--- config.mk ---
export PLATFORM = ihp-sg13g2
export DESIGN_NAME = xmaxmin_sched
export DESIGN_NICKNAME = d
export VERILOG_FILES = /design/src/rtl/xmaxmin_sched.sv
export SDC_FILE = /design/constraint.sdc
export NUM_CORES = 1
export LEC_CHECK = 0
export BUFFER_PORTS_ARGS = -buffer_cell sg13g2_buf_4
export CAP_MARGIN = 0
export CORE_MARGIN = 35
export CORE_UTILIZATION = 46
export DETAILED_ROUTE_END_ITERATION = 10
export HOLD_SLACK_MARGIN = 0.12
export PLACE_DENSITY = 0.79
export RECOVER_POWER = 100
export SYNTH_ARGS = -nofsm -noshare
export SYNTH_HDL_FRONTEND = slang
export SYNTH_SLANG_ARGS = --single-unit
--- constraint.sdc ---
create_clock -name clk -period 1.3 [get_ports clk]
set_input_delay 0 -clock clk [delete_from_list [all_inputs] [get_ports clk]]
set_output_delay 0 -clock clk [all_outputs]
set_load 0.01 [all_outputs]
--- src/rtl/xmaxmin_sched.sv ---
// xmaxmin_sched: round-robin arbiter that streams one requester's frame at a time
// into the shared max/min search engine and tags each engine result with its owner.
module xmaxmin_sched #(
    parameter int NREQ       = 4,
    parameter int IDW        = 2,
    parameter int BWID       = 16,
    parameter int BWID_INDEX = 10
) (
    input  logic                 clk,
    input  logic                 i_rst_n,
    input  logic [NREQ-1:0]      iv_req,
    output logic [NREQ-1:0]      ov_gnt,
    input  logic [NREQ*BWID-1:0] iv_data,
    input  logic [NREQ-1:0]      iv_valid,
    input  logic [NREQ-1:0]      iv_last,
    output logic [NREQ-1:0]      ov_ready,
    output logic [BWID-1:0]      ov_eng_data,
    output logic                 o_eng_nd,
    output logic                 o_eng_head,
    output logic                 o_eng_tail,
    input  logic                 i_eng_dv,
    output logic                 o_dv,
    output logic [IDW-1:0]       ov_id,
    output logic                 o_trunc,
    output logic                 o_err,
    output logic [IDW-1:0]       ov_err_id
);
    localparam logic [BWID_INDEX-1:0] MAXLEN = '1;

    typedef enum logic [2:0] {IDLE, HEAD, BODY, DRAIN, WAIT_DV} state_t;

    state_t                state, state_n;
    logic [NREQ-1:0]       gnt_n, rot;
    logic [IDW-1:0]        gid, gid_n, ptr, ptr_n, pick, off, gid_inc;
    logic [IDW:0]          sum;
    logic [BWID_INDEX-1:0] cnt, cnt_n, cnt_inc;
    logic [BWID-1:0]       sel_data;
    logic                  trunc, trunc_n, seen, seen_n;
    logic                  nd_n, head_n, tail_n, err_n;
    logic                  hit, active, acc, sel_last, owner;

    // rotate requests so the scan always starts at the pointer
    always_comb begin
        rot = NREQ'({iv_req, iv_req} >> ptr);
        hit = 1'b0;
        off = '0;
        for (int i = NREQ - 1; i >= 0; i--)
            if (rot[i]) begin
                hit = 1'b1;
                off = IDW'(i);
            end
        sum  = {1'b0, ptr} + {1'b0, off};
        pick = (sum >= NREQ) ? IDW'(sum - NREQ) : IDW'(sum);
    end

    assign gid_inc  = (gid == IDW'(NREQ - 1)) ? '0 : gid + 1'b1;
    assign sel_data = iv_data[gid*BWID +: BWID];
    assign sel_last = iv_last[gid];
    assign active   = (state == HEAD) || (state == BODY) || (state == DRAIN);
    assign acc      = active && iv_valid[gid];
    assign ov_ready = active ? ov_gnt : '0;
    assign cnt_inc  = cnt + 1'b1;

    // a result already reported during DRAIN must not be reported again
    assign owner    = ((state == BODY) || (state == DRAIN) || (state == WAIT_DV)) && !seen;
    assign o_dv     = i_eng_dv && owner;
    assign ov_id    = o_dv ? gid : '0;
    assign o_trunc  = o_dv && trunc;

    always_comb begin
        state_n = state;
        gnt_n   = ov_gnt;
        gid_n   = gid;
        ptr_n   = ptr;
        cnt_n   = cnt;
        trunc_n = trunc;
        seen_n  = seen || o_dv;
        nd_n    = 1'b0;
        head_n  = 1'b0;
        tail_n  = 1'b0;
        err_n   = 1'b0;
        case (state)
            IDLE: if (hit) begin
                gnt_n   = NREQ'(1) << pick;
                gid_n   = pick;
                state_n = HEAD;
            end
            HEAD: if (acc) begin
                if (sel_last) begin
                    err_n   = 1'b1;
                    gnt_n   = '0;
                    ptr_n   = gid_inc;
                    state_n = IDLE;
                end else begin
                    nd_n    = 1'b1;
                    head_n  = 1'b1;
                    cnt_n   = BWID_INDEX'(1);
                    state_n = BODY;
                end
            end
            BODY: if (acc) begin
                nd_n  = 1'b1;
                cnt_n = cnt_inc;
                if (sel_last) begin
                    tail_n  = 1'b1;
                    state_n = WAIT_DV;
                end else if (cnt_inc == MAXLEN) begin
                    tail_n  = 1'b1;
                    trunc_n = 1'b1;
                    state_n = DRAIN;
                end
            end
            DRAIN: if (acc && sel_last) state_n = WAIT_DV;
            WAIT_DV: if (seen || i_eng_dv) begin
                gnt_n   = '0;
                trunc_n = 1'b0;
                seen_n  = 1'b0;
                ptr_n   = gid_inc;
                state_n = IDLE;
            end
            default: state_n = IDLE;
        endcase
    end

    always_ff @(posedge clk or negedge i_rst_n) begin
        if (!i_rst_n) begin
            state       <= IDLE;
            ov_gnt      <= '0;
            gid         <= '0;
            ptr         <= '0;
            cnt         <= '0;
            trunc       <= 1'b0;
            seen        <= 1'b0;
            o_eng_nd    <= 1'b0;
            o_eng_head  <= 1'b0;
            o_eng_tail  <= 1'b0;
            ov_eng_data <= '0;
            o_err       <= 1'b0;
            ov_err_id   <= '0;
        end else begin
            state       <= state_n;
            ov_gnt      <= gnt_n;
            gid         <= gid_n;
            ptr         <= ptr_n;
            cnt         <= cnt_n;
            trunc       <= trunc_n;
            seen        <= seen_n;
            o_eng_nd    <= nd_n;
            o_eng_head  <= head_n;
            o_eng_tail  <= tail_n;
            ov_eng_data <= nd_n ? sel_data : ov_eng_data;
            o_err       <= err_n;
            ov_err_id   <= err_n ? gid : '0;
        end
    end
endmodule

[Word level (Yosys, flattened, before mapping)]
Cells that the tools add are included.
Storage, ports and cells
  flip-flop bits (word level): 45
  bits in latches: 0
  bits in writable memories: 0
  memory bits (read-only): 0
  output and inout bits: 34
  word-level logic and storage cells: 119
  memories kept: 0
Cells by class
  add/subtract/negate cells: 4
  multiply operators: 0
  divide/modulo/power cells: 0
  order comparisons: 2
  equality and inequality tests: 16
  shift operators: 3
  mux-type cells: 58
  bitwise gates (word level): 0
  reductions and logical operators: 23
Operator list (number)
  $shiftx 64x7->16: 1
  $mux 10: 3
  $mux 2: 12
  $mux 1: 23
  $mux 3: 7
  $mux 4: 5
  $pmux 10 s2: 1
  $pmux 3 s5: 1
  $ne 2x2->1 const B: 6
  $pmux 4 s3: 1
  $add 10x1->10 const B: 1
  $eq 10x10->1 const B: 1
  $reduce_and 5->1: 2
  $reduce_and 4->1: 2
  $shr 8x2->4: 1
  $eq 3x2->1 const B: 2
  $logic_or 1x1->1: 6
  $ne 2x1->1 const B: 3
  $reduce_and 6->1: 1
  $reduce_bool 2->1: 3
  $logic_and 1x1->1: 5
  $bmux 1 s2: 2
  $pmux 1 s2: 2
  $pmux 2 s2: 1
  other kinds (14): 14

[Depth between registers and ports, before layout]
Gate-level depths: netlist (run 1).
  word-level depth: 11
  mapped depth: 8

[Worst setup path after synthesis (run 1)]
No wires, ideal clock.
  kind: register -> register
  start: register gid[0]
  end: register cnt[9]
  arrival time: 1.083 ns
  data required time: 1.174 ns
  path slack: 0.091 ns
  cell stages (with the launch flop): 8
  clock period less this slack: 1.209 ns
  cells stage by stage: dfrbpq_1 -> buf_4 -> mux4_1 -> o21ai_1 -> nand2b_2 -> buf_4 -> or3_1 -> a21oi_1
Between the ends
  longest elaborated chain between the ends: 5
  elaborated cells on any way between the ends: 9
  those cells by class: eq/ne (3); mux (4); reduce/logical (2)
Ends and longest elaborated chain
  start, declared: line 34  | logic [IDW-1:0] gid, gid_n, ptr, ptr_n, pick, off, gid_inc;
  start signal, assigned: line 143  | gid <= gid_n;
  $bmux 1 s2: line 60  | assign acc = active && iv_valid[gid];
  $mux 1 (implied by the code): line 60
  $logic_and 1x1->1: line 60
  $ne 2x2->1 (no line)
  $reduce_and 4->1 (no line) *
  end signal, assigned: line 145  | cnt <= cnt_n;
  end, declared: line 36  | logic [BWID_INDEX-1:0] cnt, cnt_n, cnt_inc;
Mark *: on every way between the ends. The rest lies on a longest branch, timed or not. The select of a mux whose other input is x is not followed.
A chain may end at the register's enable or synchronous reset.

[Worst setup path in the final report (run 1)]
  start: register gid[0]
  end: output ov_id[0]
Between the ends
  longest elaborated chain between the ends: 1
Ends and longest elaborated chain
  $mux 2: line 67  | assign ov_id = o_dv ? gid : '0;
  end, declared: line 23  | output logic [IDW-1:0] ov_id,
No other way between the ends.

==> results of run 1 <==
## layout make-up
type / count / area, um^2 / share of cell area
multi-input cells: 171 / 2350 / 0.333
repair buffers: 183 / 2280 / 0.323
flip-flops and latches: 45 / 2210 / 0.313
clock buffers: 9 / 131 / 0.0185
inverters: 13 / 78.0 / 0.0111
clock inverters: 3 / 16.3 / 0.00231
## kinds of logic (layout without fill, tap and decap cells)
| group | Yosys count | after routing | share of synthesized area |
|---|---|---|---|
| XOR/XNOR | 1 | 1 | 0.00305 |
| multiplexers | 42 | 42 | 0.236 |
| AO/OA/AOI/OAI | 47 | 47 | 0.0961 |
| buffers and inverters | 25 | 208 | 0.0439 |
| AND/OR/NAND/NOR | 81 | 81 | 0.158 |
| flip-flops | 45 | 45 | 0.463 |
## flip-flops by register name, summed over array words and instances (netlist names)
name / count
ptr: 2
ov_eng_data: 16
o_eng_tail: 1
ov_gnt: 4
ov_err_id: 2
o_eng_head: 1
trunc: 1
gid: 2
o_err: 1
cnt: 10
o_eng_nd: 1
seen: 1
state: 3
## final timing paths
kind,start,end,slack [ns],cells past startpoint
max,gid[0]$_DFFE_PN0P_,ov_id[0],0.08,5
min,iv_data[3],ov_eng_data[3]$_DFFE_PN0P_,0.13,3
max reg2reg,gid[1]$_DFFE_PN0P_,ov_gnt[2]$_DFFE_PN0P_,0.09,6
min reg2reg,trunc$_DFFE_PN0P_,trunc$_DFFE_PN0P_,0.31,2
max in group asynchronous,i_rst_n,cnt[7]$_DFFE_PN0P_,0.50,4
min in group asynchronous,i_rst_n,cnt[0]$_DFFE_PN0P_,0.55,3
## synth_stat cells
cell / instances
a21o_1: 7
buf_2: 1
buf_8: 2
buf_4: 2
nand2b_2: 1
inv_2: 1
nand3_1: 6
xor2_1: 1
dfrbpq_1: 45
nand4_1: 3
a21oi_1: 22
nor4_1: 3
o21ai_1: 15
a22oi_1: 3
mux2_1: 24
nand2_1: 8
nand2b_1: 8
nor2b_1: 6
nor2_1: 16
buf_1: 7
inv_1: 12
or3_1: 4
mux4_1: 18
nand3b_1: 5
nor3_1: 8
or4_1: 2
and2_1: 10
or2_1: 1
## power by group through the flow
stage          Clock, mW  Sequential (mW)  Combinational, mW
2_1_floorplan          0             2.83               1.81
3_3_place_gp           0             2.84               2.75
3_5_place_dp           0             2.86               2.81
4_1_cts            0.599             2.83               2.89
5_1_grt            0.654             2.87               2.90
6_report           0.587             2.83               2.69
## critical path: cells and delay by family, from the launching register on
family | cells | cell delay, ns
and+or+nand+nor | 1 | 0.10
buffers and inverters | 4 | 0.66
DFF | 1 | 0.22
## routing by layer
layer | share of wire | global-route usage | vias to the layer above
Metal3 | 0.43 | 0.0980 | 52
Metal2 | 0.55 | 0.166 | 1163
Metal4 | 0.024 | 0 | 0
Metal5 | 0 | 0 | -
Metal1 | - | - | 1298
## repair_timing
action	in CTS	in global routing
setup buffers	1	0
gates resized for setup	2	9
hold endpoints to repair	20	3
setup endpoints to repair	4	16
hold buffers	31	6
## layout by cell type, fill, tap and decap left out, types with 2 or more instances in the layout
cell type	count
dfrbpq_1	43
or4_1	2
dfrbpq_2	2
a21oi_1	22
and2_1	10
nor2b_1	6
nand3b_1	5
nand4_1	3
dlygate4sd3_1	37
inv_1	14
buf_2	6
nor3_1	8
nand3_1	6
or3_1	4
nor2_1	15
mux2_1	24
a21o_1	7
nand2_1	8
o21ai_1	15
nor4_1	3
mux4_1	18
a22oi_1	3
buf_1	58
nand2b_1	8
buf_4	90
==> key figures, run 1 <==
Routing
  – Final ANT Viol Nets: 0
  – Residual DRC: 0
  – DR WL Metal3: just over 6000 um
  – Drt wl/cell: 33.9 um
  – Detailed Route WL: about 14000 um
  – Initial detailed-routing violation count: between 200 and 250
  – DR WL Metal4: roughly 340 um
  – Vias/cell: 5.93
  – DR pass1 iterations: 4
  – DR vias: 2513
  – Wl on Metal2: a little under 8000 um

Global routing
  – Number of global-route vias before repair: 2580
  – Tot GR Track Use: 0.0642
  – Initial antenna violation count: 0
  – Total gr overflow: 0
  – First-pass GRT wire length: 20100 um
  – Largest net degree at the start of global routing: 9

Placement
  – Post-detail-place hpwl: 11200 um
  – Place WS: 0.00552 ns
  – Port Buffers: ~110
  – GPL Wtd Cong: 0.583
  – Placed cell areas: 6510 um^2
  – Dpl cells: approximately 370

Timing
  – Final hold vios: 0
  – Max Freq: between 800 and 900 MHz
  – Max_slew headroom: 0.864
  – Final number of max-transition violations: 0
  – Final Cycle Share: 0.935
  – Setup slack after layout: roughly 0.085 ns
  – Worst Tran Pin Value: about 0.34 ns
  – # setup viols final: 0
  – Clk_skew: approximately 0.0091 ns
  – Pins over their fanout limit: 0
  – Hold WS: about 0.13 ns
  – Post-layout min period: roughly 1.2 ns
  – Setup TNS: 0 ns

Pwr
  – Sequential power share: 0.463
  – Maximum VDD drop: 9.34 mV
  – NetSw: 1.73 mW
  – Logic gate share of total power: 0.441
  – Pleak: 244 nW
  – Sw Share: 0.284
  – Total Power: 6.11 mW
  – PwrDens: roughly 870 nW/um^2
  – Clock Power Share: 0.096
  – Internal: ~4.4 mW

Synthesis
  – Seq/Total Area, Yosys: 0.463
  – Mapped cell area: approximately 4800 um^2
  – Synth Net Count: 320
  – Yosys top cell by area: dfrbpq_1
  – Mapped Cells: ~240
  – Yosys top cell area share: 0.463
  – Synth cell types: 28
  – Syn avg cell area: approximately 20 um^2
  – Largest cells by area after synthesis: dfrbpq_1 46%, mux4_1 14%, mux2_1 9.2%
  – Yosys reg bits: between 40 and 50
  – Synth warn: 1

Clock tree
  – Num CTS Buffers: 9
  – TritonCTS clock tree: done
  – Clock Sinks: 45
  – Worst-Skew Late Latency: around 0.24 ns
  – Root Driver: buf_4
  – Max clock buf depth: 2
  – Clock Pin Slew Worst Setup and Hold Paths: ~0.050 ns
  – CTS H-tree lvls: 3

Critical path
  – CP Cell Sequence: buf_1 -> buf_1 -> buf_1 -> and2_1 -> buf_4
  – CP max stage cell: buf_1
  – CP dominant cell by count: buf_1
  – Crit path DAT: ~1.2 ns
  – Crit Path Class: reg2out
  – Nature of the critical path startpoint: flip-flop
  – Worst Setup End Kind: primary output
  – Worst Path Max Fanout: 8
  – Highest cell delay on the worst timing path: ~0.30 ns
  – Worst path required time: between 1 and 1.5 ns

Run status
  – Status: finished clean

Layout
  – Final net count: roughly 500
  – Util after Layout: 0.709
  – Area Growth Syn to Fin: 48.4%
  – Share of cells above drive strength 1: 0.243
  – Final cell count without fillers: between 400 and 500
  – Design area: a little over 7000 um^2
  – Ant. Diodes: 0
  – Fillers: 443

Floorplan
  – Effective utilization at floorplan: 0.478
  – Die Y: about 170 um
  – Core ar.: 9950 um^2
  – DIE AREA: 29500 um^2
  – IO Pins: about 110
  – Tapcells inserted: 0
  – Num rows: 26
  – Chip width: approximately 170 um

Job
  – Max-cap viol count: 0

Hold path
  – Class of the worst hold path: in2reg
No activity file was read; power rests on OpenSTA's default activity.
==> run 2, diff against run 1 <==
--- a/config.mk
+++ b/config.mk
@@ -11,7 +11,7 @@
 export CORE_UTILIZATION = 46
 export DETAILED_ROUTE_END_ITERATION = 10
 export HOLD_SLACK_MARGIN = 0.12
-export PLACE_DENSITY = 0.79
+export PLACE_DENSITY = 0.85
 export RECOVER_POWER = 100
 export SYNTH_ARGS = -nofsm -noshare
 export SYNTH_HDL_FRONTEND = slang
==> key figures, run 2 (synthesis results as in run 1) <==
Run status
  – Status: finished clean

Timing
  – Post-layout min period: between 1 and 1.5 ns
  – Setup TNS: 0 ns
  – Final Cycle Share: 0.944
  – # setup viols final: 0
  – Max_slew headroom: 0.885
  – Max Freq: between 800 and 900 MHz
  – Final hold vios: 0
  – RSZ-0062 raised after global routing: no
  – Final number of max-transition violations: 0
  – Worst Tran Pin Value: 0.288 ns
  – Clk_skew: 0.00656 ns
  – Pins over their fanout limit: 0

Critical path
  – FF-to-FF path depth: 7
  – Crit path DAT: 1.34 ns
  – Crit Path Class: reg2reg
  – Nature of the critical path startpoint: flip-flop
  – Worst path required time: 1.41 ns
  – Worst Path Max Fanout: 8
  – Worst Setup End Kind: flip-flop

Global routing
  – Initial antenna violation count: 0
  – Number of global-route vias before repair: around 2500
  – Total gr overflow: 0
  – Tot GR Track Use: 0.0651
  – First-pass GRT wire length: 20000 um
  – Largest net degree at the start of global routing: 9

Pwr
  – Maximum VDD drop: roughly 9.8 mV
  – Total Power: 6.09 mW
  – Pleak: 250 nW
  – PwrDens: between 800 and 900 nW/um^2

Layout
  – Commonest non-fill, non-tap cell in the layout: buf_4
  – Area of the multi-input gates: between 2000 and 2500 um^2
  – Final net count: around 500
  – Area Growth Syn to Fin: 45.7%
  – Ant. Diodes: 0
  – Storage cell area: about 2200 um^2
  – Share of cells above drive strength 1: 0.241
  – Design area: roughly 7000 um^2
  – Max FFs per register: 16
  – Top reg by flops: ov_eng_data
  – Fillers: between 400 and 500
  – Largest registers: ov_eng_data: 16 flops, cnt: 10 flops, ov_gnt: 4 flops
  – Commonest non-fill, non-tap cells in the layout: 91 x buf_4, 63 x buf_1, 43 x dfrbpq_1, 28 x dlygate4sd3_1, 24 x mux2_1

Placement
  – Port Buffers: approximately 110
  – GPL Wtd Cong: 0.589
  – Placed cell areas: between 6000 and 7000 um^2
  – Post-detail-place hpwl: 11400 um

Routing
  – DR pass1 iterations: 4
  – Drt wl/cell: 35.1 um
  – Residual DRC: 0
  – Detailed Route WL: approximately 15000 um
  – Final ANT Viol Nets: 0
  – Initial detailed-routing violation count: 195
  – DR vias: 2520
  – Vias/cell: 6.01

Floorplan
  – Chip width: between 150 and 200 um
  – Effective utilization at floorplan: 0.478
  – Core ar.: 9950 um^2
  – Die Y: 172 um
  – DIE AREA: between 20000 and 30000 um^2
  – IO Pins: ~110
  – Num rows: 26
  – Tapcells inserted: 0

Clock tree
  – Worst-Skew Late Latency: 0.24 ns
  – TritonCTS clock tree: done
  – Num CTS Buffers: 9
  – Clock Sinks: 45
  – Root Driver: buf_4
  – CTS H-tree lvls: 3
  – Clock Pin Slew Worst Setup and Hold Paths: about 0.040 ns
  – Max clock buf depth: 2

Hold path
  – Class of the worst hold path: in2reg
  – Hold path cells: 3

Job
  – Max-cap viol count: 0
==> run 2: layout make-up <==
type                            count  area share
Multi-Input combinational cell    171       0.339
Sequential cell                    45       0.319
Timing Repair Buffer              178       0.310
Clock buffer                        9      0.0189
Inverter                           13      0.0105
Clock inverter                      3     0.00236
==> run 2: final timing paths <==
| path | startpoint | end | slack (ns) |
|---|---|---|---|
| min in group asynchronous | i_rst_n | ov_gnt[1]$_DFFE_PN0P_ | 0.44 |
| min reg2reg | ov_eng_data[5]$_DFFE_PN0P_ | ov_eng_data[5]$_DFFE_PN0P_ | 0.32 |
| max in group asynchronous | i_rst_n | cnt[8]$_DFFE_PN0P_ | 0.39 |
| max | gid[1]$_DFFE_PN0P_ | cnt[7]$_DFFE_PN0P_ | 0.07 |
| min | iv_data[23] | ov_eng_data[7]$_DFFE_PN0P_ | 0.13 |
| max reg2reg | gid[1]$_DFFE_PN0P_ | cnt[7]$_DFFE_PN0P_ | 0.07 |
==> run 2: power breakdown <==
group / total [mW] / switching (mW) / internal (mW)
logic: 2.68 / 1.18 / 1.50
registers: 2.83 / 0.243 / 2.59
clock network: 0.580 / 0.318 / 0.261
==> run 2: layer usage <==
metal	global-route usage	share of wire	wire [um]	up-vias
Metal5	0	0	0	-
Metal4	0	0.023	340	0
Metal3	0.0963	0.42	6190	52
Metal2	0.172	0.56	8170	1177
Metal1	-	-	-	1291
==> run 2: timing repair <==
item | in CTS | in global routing
setup endpoints to repair | 11 | 26
setup buffers | 1 | 2
resized for setup | 1 | 9
pin swaps | 0 | 2
hold endpoints to repair | 15 | 4
hold buffers | 22 | 6
==> run 2: through the flow <==
| step | util | instances | worst slack, ns | hold WS (ns) |
|---|---|---|---|---|
| global route | 0.696 | 419 | 0.00151 | 0.123 |
| detailed placement | 0.653 | 376 | -0.0443 | 0.212 |
| global placement | 0.653 | 376 | 0.0328 | 0.204 |
| finish | 0.696 | 419 | 0.0726 | 0.127 |
| CTS | 0.705 | 411 | 0.00288 | 0.121 |
| floorplan | - | 241 | 0.0905 | 0.0852 |
==> run 2: critical path: stages (launching register included) <==
cell and delay, ns:
dfrbpq_2 0.22, mux2_1 0.18, a22oi_1 0.17, nand2b_2 0.16
buf_4 0.11, buf_1 0.09, o21ai_1 0.08, a21oi_1 0.08
==> run 3, diff against run 2 <==
==> constraint.sdc (replaced) <==
create_clock -name clk -period 1 [get_ports clk]
set_input_delay 0 -clock clk [delete_from_list [all_inputs] [get_ports clk]]
set_output_delay 0 -clock clk [all_outputs]
set_load 0.01 [all_outputs]
==> key figures, run 3 (synthesis results as in run 1) <==
Critical path
  – Worst Setup End Kind: flip-flop
  – CP dominant cell by count: buf_1
  – Worst path required time: 1.10 ns
  – Worst Path Max Fanout: 6
  – FF-to-FF path depth: 9
  – Nature of the critical path startpoint: flip-flop
  – Setup slack, reg-to-reg: -0.41 ns
  – Buf+Inv Stages, Crit Path: 4
  – CP Cell Sequence: buf_1 -> buf_8 -> nor2b_2 -> a22oi_1 -> nand2b_2 -> inv_4 -> buf_1 -> nand4_1 -> a21oi_1
  – CP Depth: 9
  – Highest cell delay on the worst timing path: about 0.22 ns
  – CP top delay family: simple AND/OR/NAND/NOR gates
  – Crit Path Class: reg2reg
  – Crit path DAT: 1.51 ns
  – Worst reg2reg path startpoint: gid[0]$_DFFE_PN0P_
  – CP startpoint: gid[0]$_DFFE_PN0P_
  – CP max stage cell: dfrbpq_2
  – Reg-to-Reg End: cnt[2]$_DFFE_PN0P_
  – Worst Setup EP: cnt[2]$_DFFE_PN0P_

Routing
  – Initial detailed-routing violation count: 217
  – DR vias: 2860
  – Vias/cell: around 6.2
  – Drt wl/cell: 36.7 um
  – Detailed Route WL: approximately 17000 um
  – Final ANT Viol Nets: 0
  – DR pass1 iterations: 4
  – Residual DRC: 0

Layout
  – Area Growth Syn to Fin: 60.4%
  – Max FFs per register: 16
  – Share of cells above drive strength 1: 0.330
  – Fillers: just under 400
  – Ant. Diodes: 0
  – Storage cell area: between 2000 and 2500 um^2
  – Final cell count without fillers: 463
  – Area of the multi-input gates: approximately 2500 um^2
  – Commonest non-fill, non-tap cell in the layout: buf_1
  – Final net count: between 500 and 600
  – Largest registers: ov_eng_data: 16 flops, cnt: 10 flops, ov_gnt: 4 flops
  – Commonest non-fill, non-tap cells in the layout: 92 x buf_1, 91 x buf_4, 40 x dfrbpq_1, 24 x mux2_1, 21 x buf_8
  – Design area: approximately 7600 um^2
  – Top reg by flops: ov_eng_data

Floorplan
  – Core ar.: 9950 um^2
  – Effective utilization at floorplan: 0.478
  – DIE AREA: ~30000 um^2
  – Chip width: between 150 and 200 um
  – IO Pins: 113
  – Die Y: 172 um
  – Tapcells inserted: 0
  – Num rows: 26

Timing
  – Final Cycle Share: 1.41
  – # setup viols final: 46
  – Worst Tran Pin Value: 0.279 ns
  – Setup slack after layout: -0.412 ns
  – Max_slew headroom: 0.889
  – Final hold vios: 0
  – Final number of max-transition violations: 0
  – Pins over their fanout limit: 0
  – Clk_skew: between 0.004 and 0.005 ns
  – RSZ-0062 raised after global routing: yes
  – Post-layout min period: between 1 and 1.5 ns
  – Max Freq: just over 700 MHz

Placement
  – Post-detail-place hpwl: 11900 um
  – Port Buffers: around 110
  – Place WS: -0.250 ns
  – Dpl cells: roughly 400
  – Placed cell areas: just under 7000 um^2
  – GPL Wtd Cong: around 0.59

Global routing
  – Total gr overflow: 0
  – Number of global-route vias before repair: about 2700
  – Tot GR Track Use: 0.0678
  – Initial antenna violation count: 0
  – Largest net degree at the start of global routing: 9
  – First-pass GRT wire length: ~21000 um

Run status
  – Status: complete, but fails checks
  – Failing checks: negative setup slack

Clock tree
  – Clock Pin Slew Worst Setup and Hold Paths: about 0.040 ns
  – CTS H-tree lvls: 3
  – TritonCTS clock tree: done
  – Num CTS Buffers: 9
  – Clock Sinks: 45
  – Max clock buf depth: 2
  – Worst-Skew Late Latency: about 0.23 ns
  – Root Driver: buf_4

Job
  – Max-cap viol count: 0

Pwr
  – Maximum VDD drop: between 9 and 10 mV
  – Total Power: around 9.2 mW
  – PwrDens: between 1000 and 1500 nW/um^2
  – Pleak: ~220 nW

Hold path
  – Class of the worst hold path: in2reg
## run 3: per-stage QoR
step                      TNS [ns]  hold WS [ns]   util
after global routing        -12.90         0.119  0.767
final                       -10.17         0.129  0.767
after detailed placement     -7.03         0.218  0.682
after global placement       -5.30         0.203  0.682
after CTS                    -6.55         0.121  0.734
after floorplan              -5.10        0.0852      -
## run 3: repair_timing
item                                   CTS  global route
setup endpoints to repair               50            50
pin swaps                                9            17
gates cloned                             0             0
endpoints found under the hold margin   13             4
setup buffers                           11            20
hold buffers                             9             9
gates resized for setup                 32            31
## run 3: cell type report
type,count,share of cell area
Clock buffer,9,0.0171
Clock inverter,3,0.00214
Inverter,13,0.0102
Multi-Input combinational cell,171,0.323
Sequential cell,45,0.290
Timing Repair Buffer,222,0.358
## run 3: worst min path at each step
stage	from	endpoint	slack (ns)	cells after the start
finish	iv_data[14]	ov_eng_data[14]$_DFFE_PN0P_	0.13	3
global route	iv_data[14]	ov_eng_data[14]$_DFFE_PN0P_	0.12	3
CTS	iv_data[8]	ov_eng_data[8]$_DFFE_PN0P_	0.12	3
detailed placement	i_rst_n	ptr[0]$_DFFE_PN0P_	0.22	1
global placement	i_eng_dv	seen$_DFF_PN0_	0.20	3
floorplan	i_eng_dv	o_dv	0.09	2
## run 3: where the power goes
part           internal [mW]  switching [mW]  total [mW]
Clock                  0.340           0.418       0.758
Sequential              3.37           0.323        3.70
Combinational           2.75            2.02        4.78
## run 3: worst reg2reg max path: cells and delay by family (launching register included)
family | cells | stage delay (ns)
and+or+nand+nor | 3 | 0.47
buffers and inverters | 4 | 0.37
DFF | 1 | 0.22
AOI/OAI and AO/OA | 2 | 0.22
## run 3: per-layer routing
layer	vias to the layer above	wire [um]	GRT usage
Metal1	1379	-	-
Metal2	1352	9340	0.177
Metal3	127	6820	0.103
Metal4	2	830	0
Metal5	-	7	0
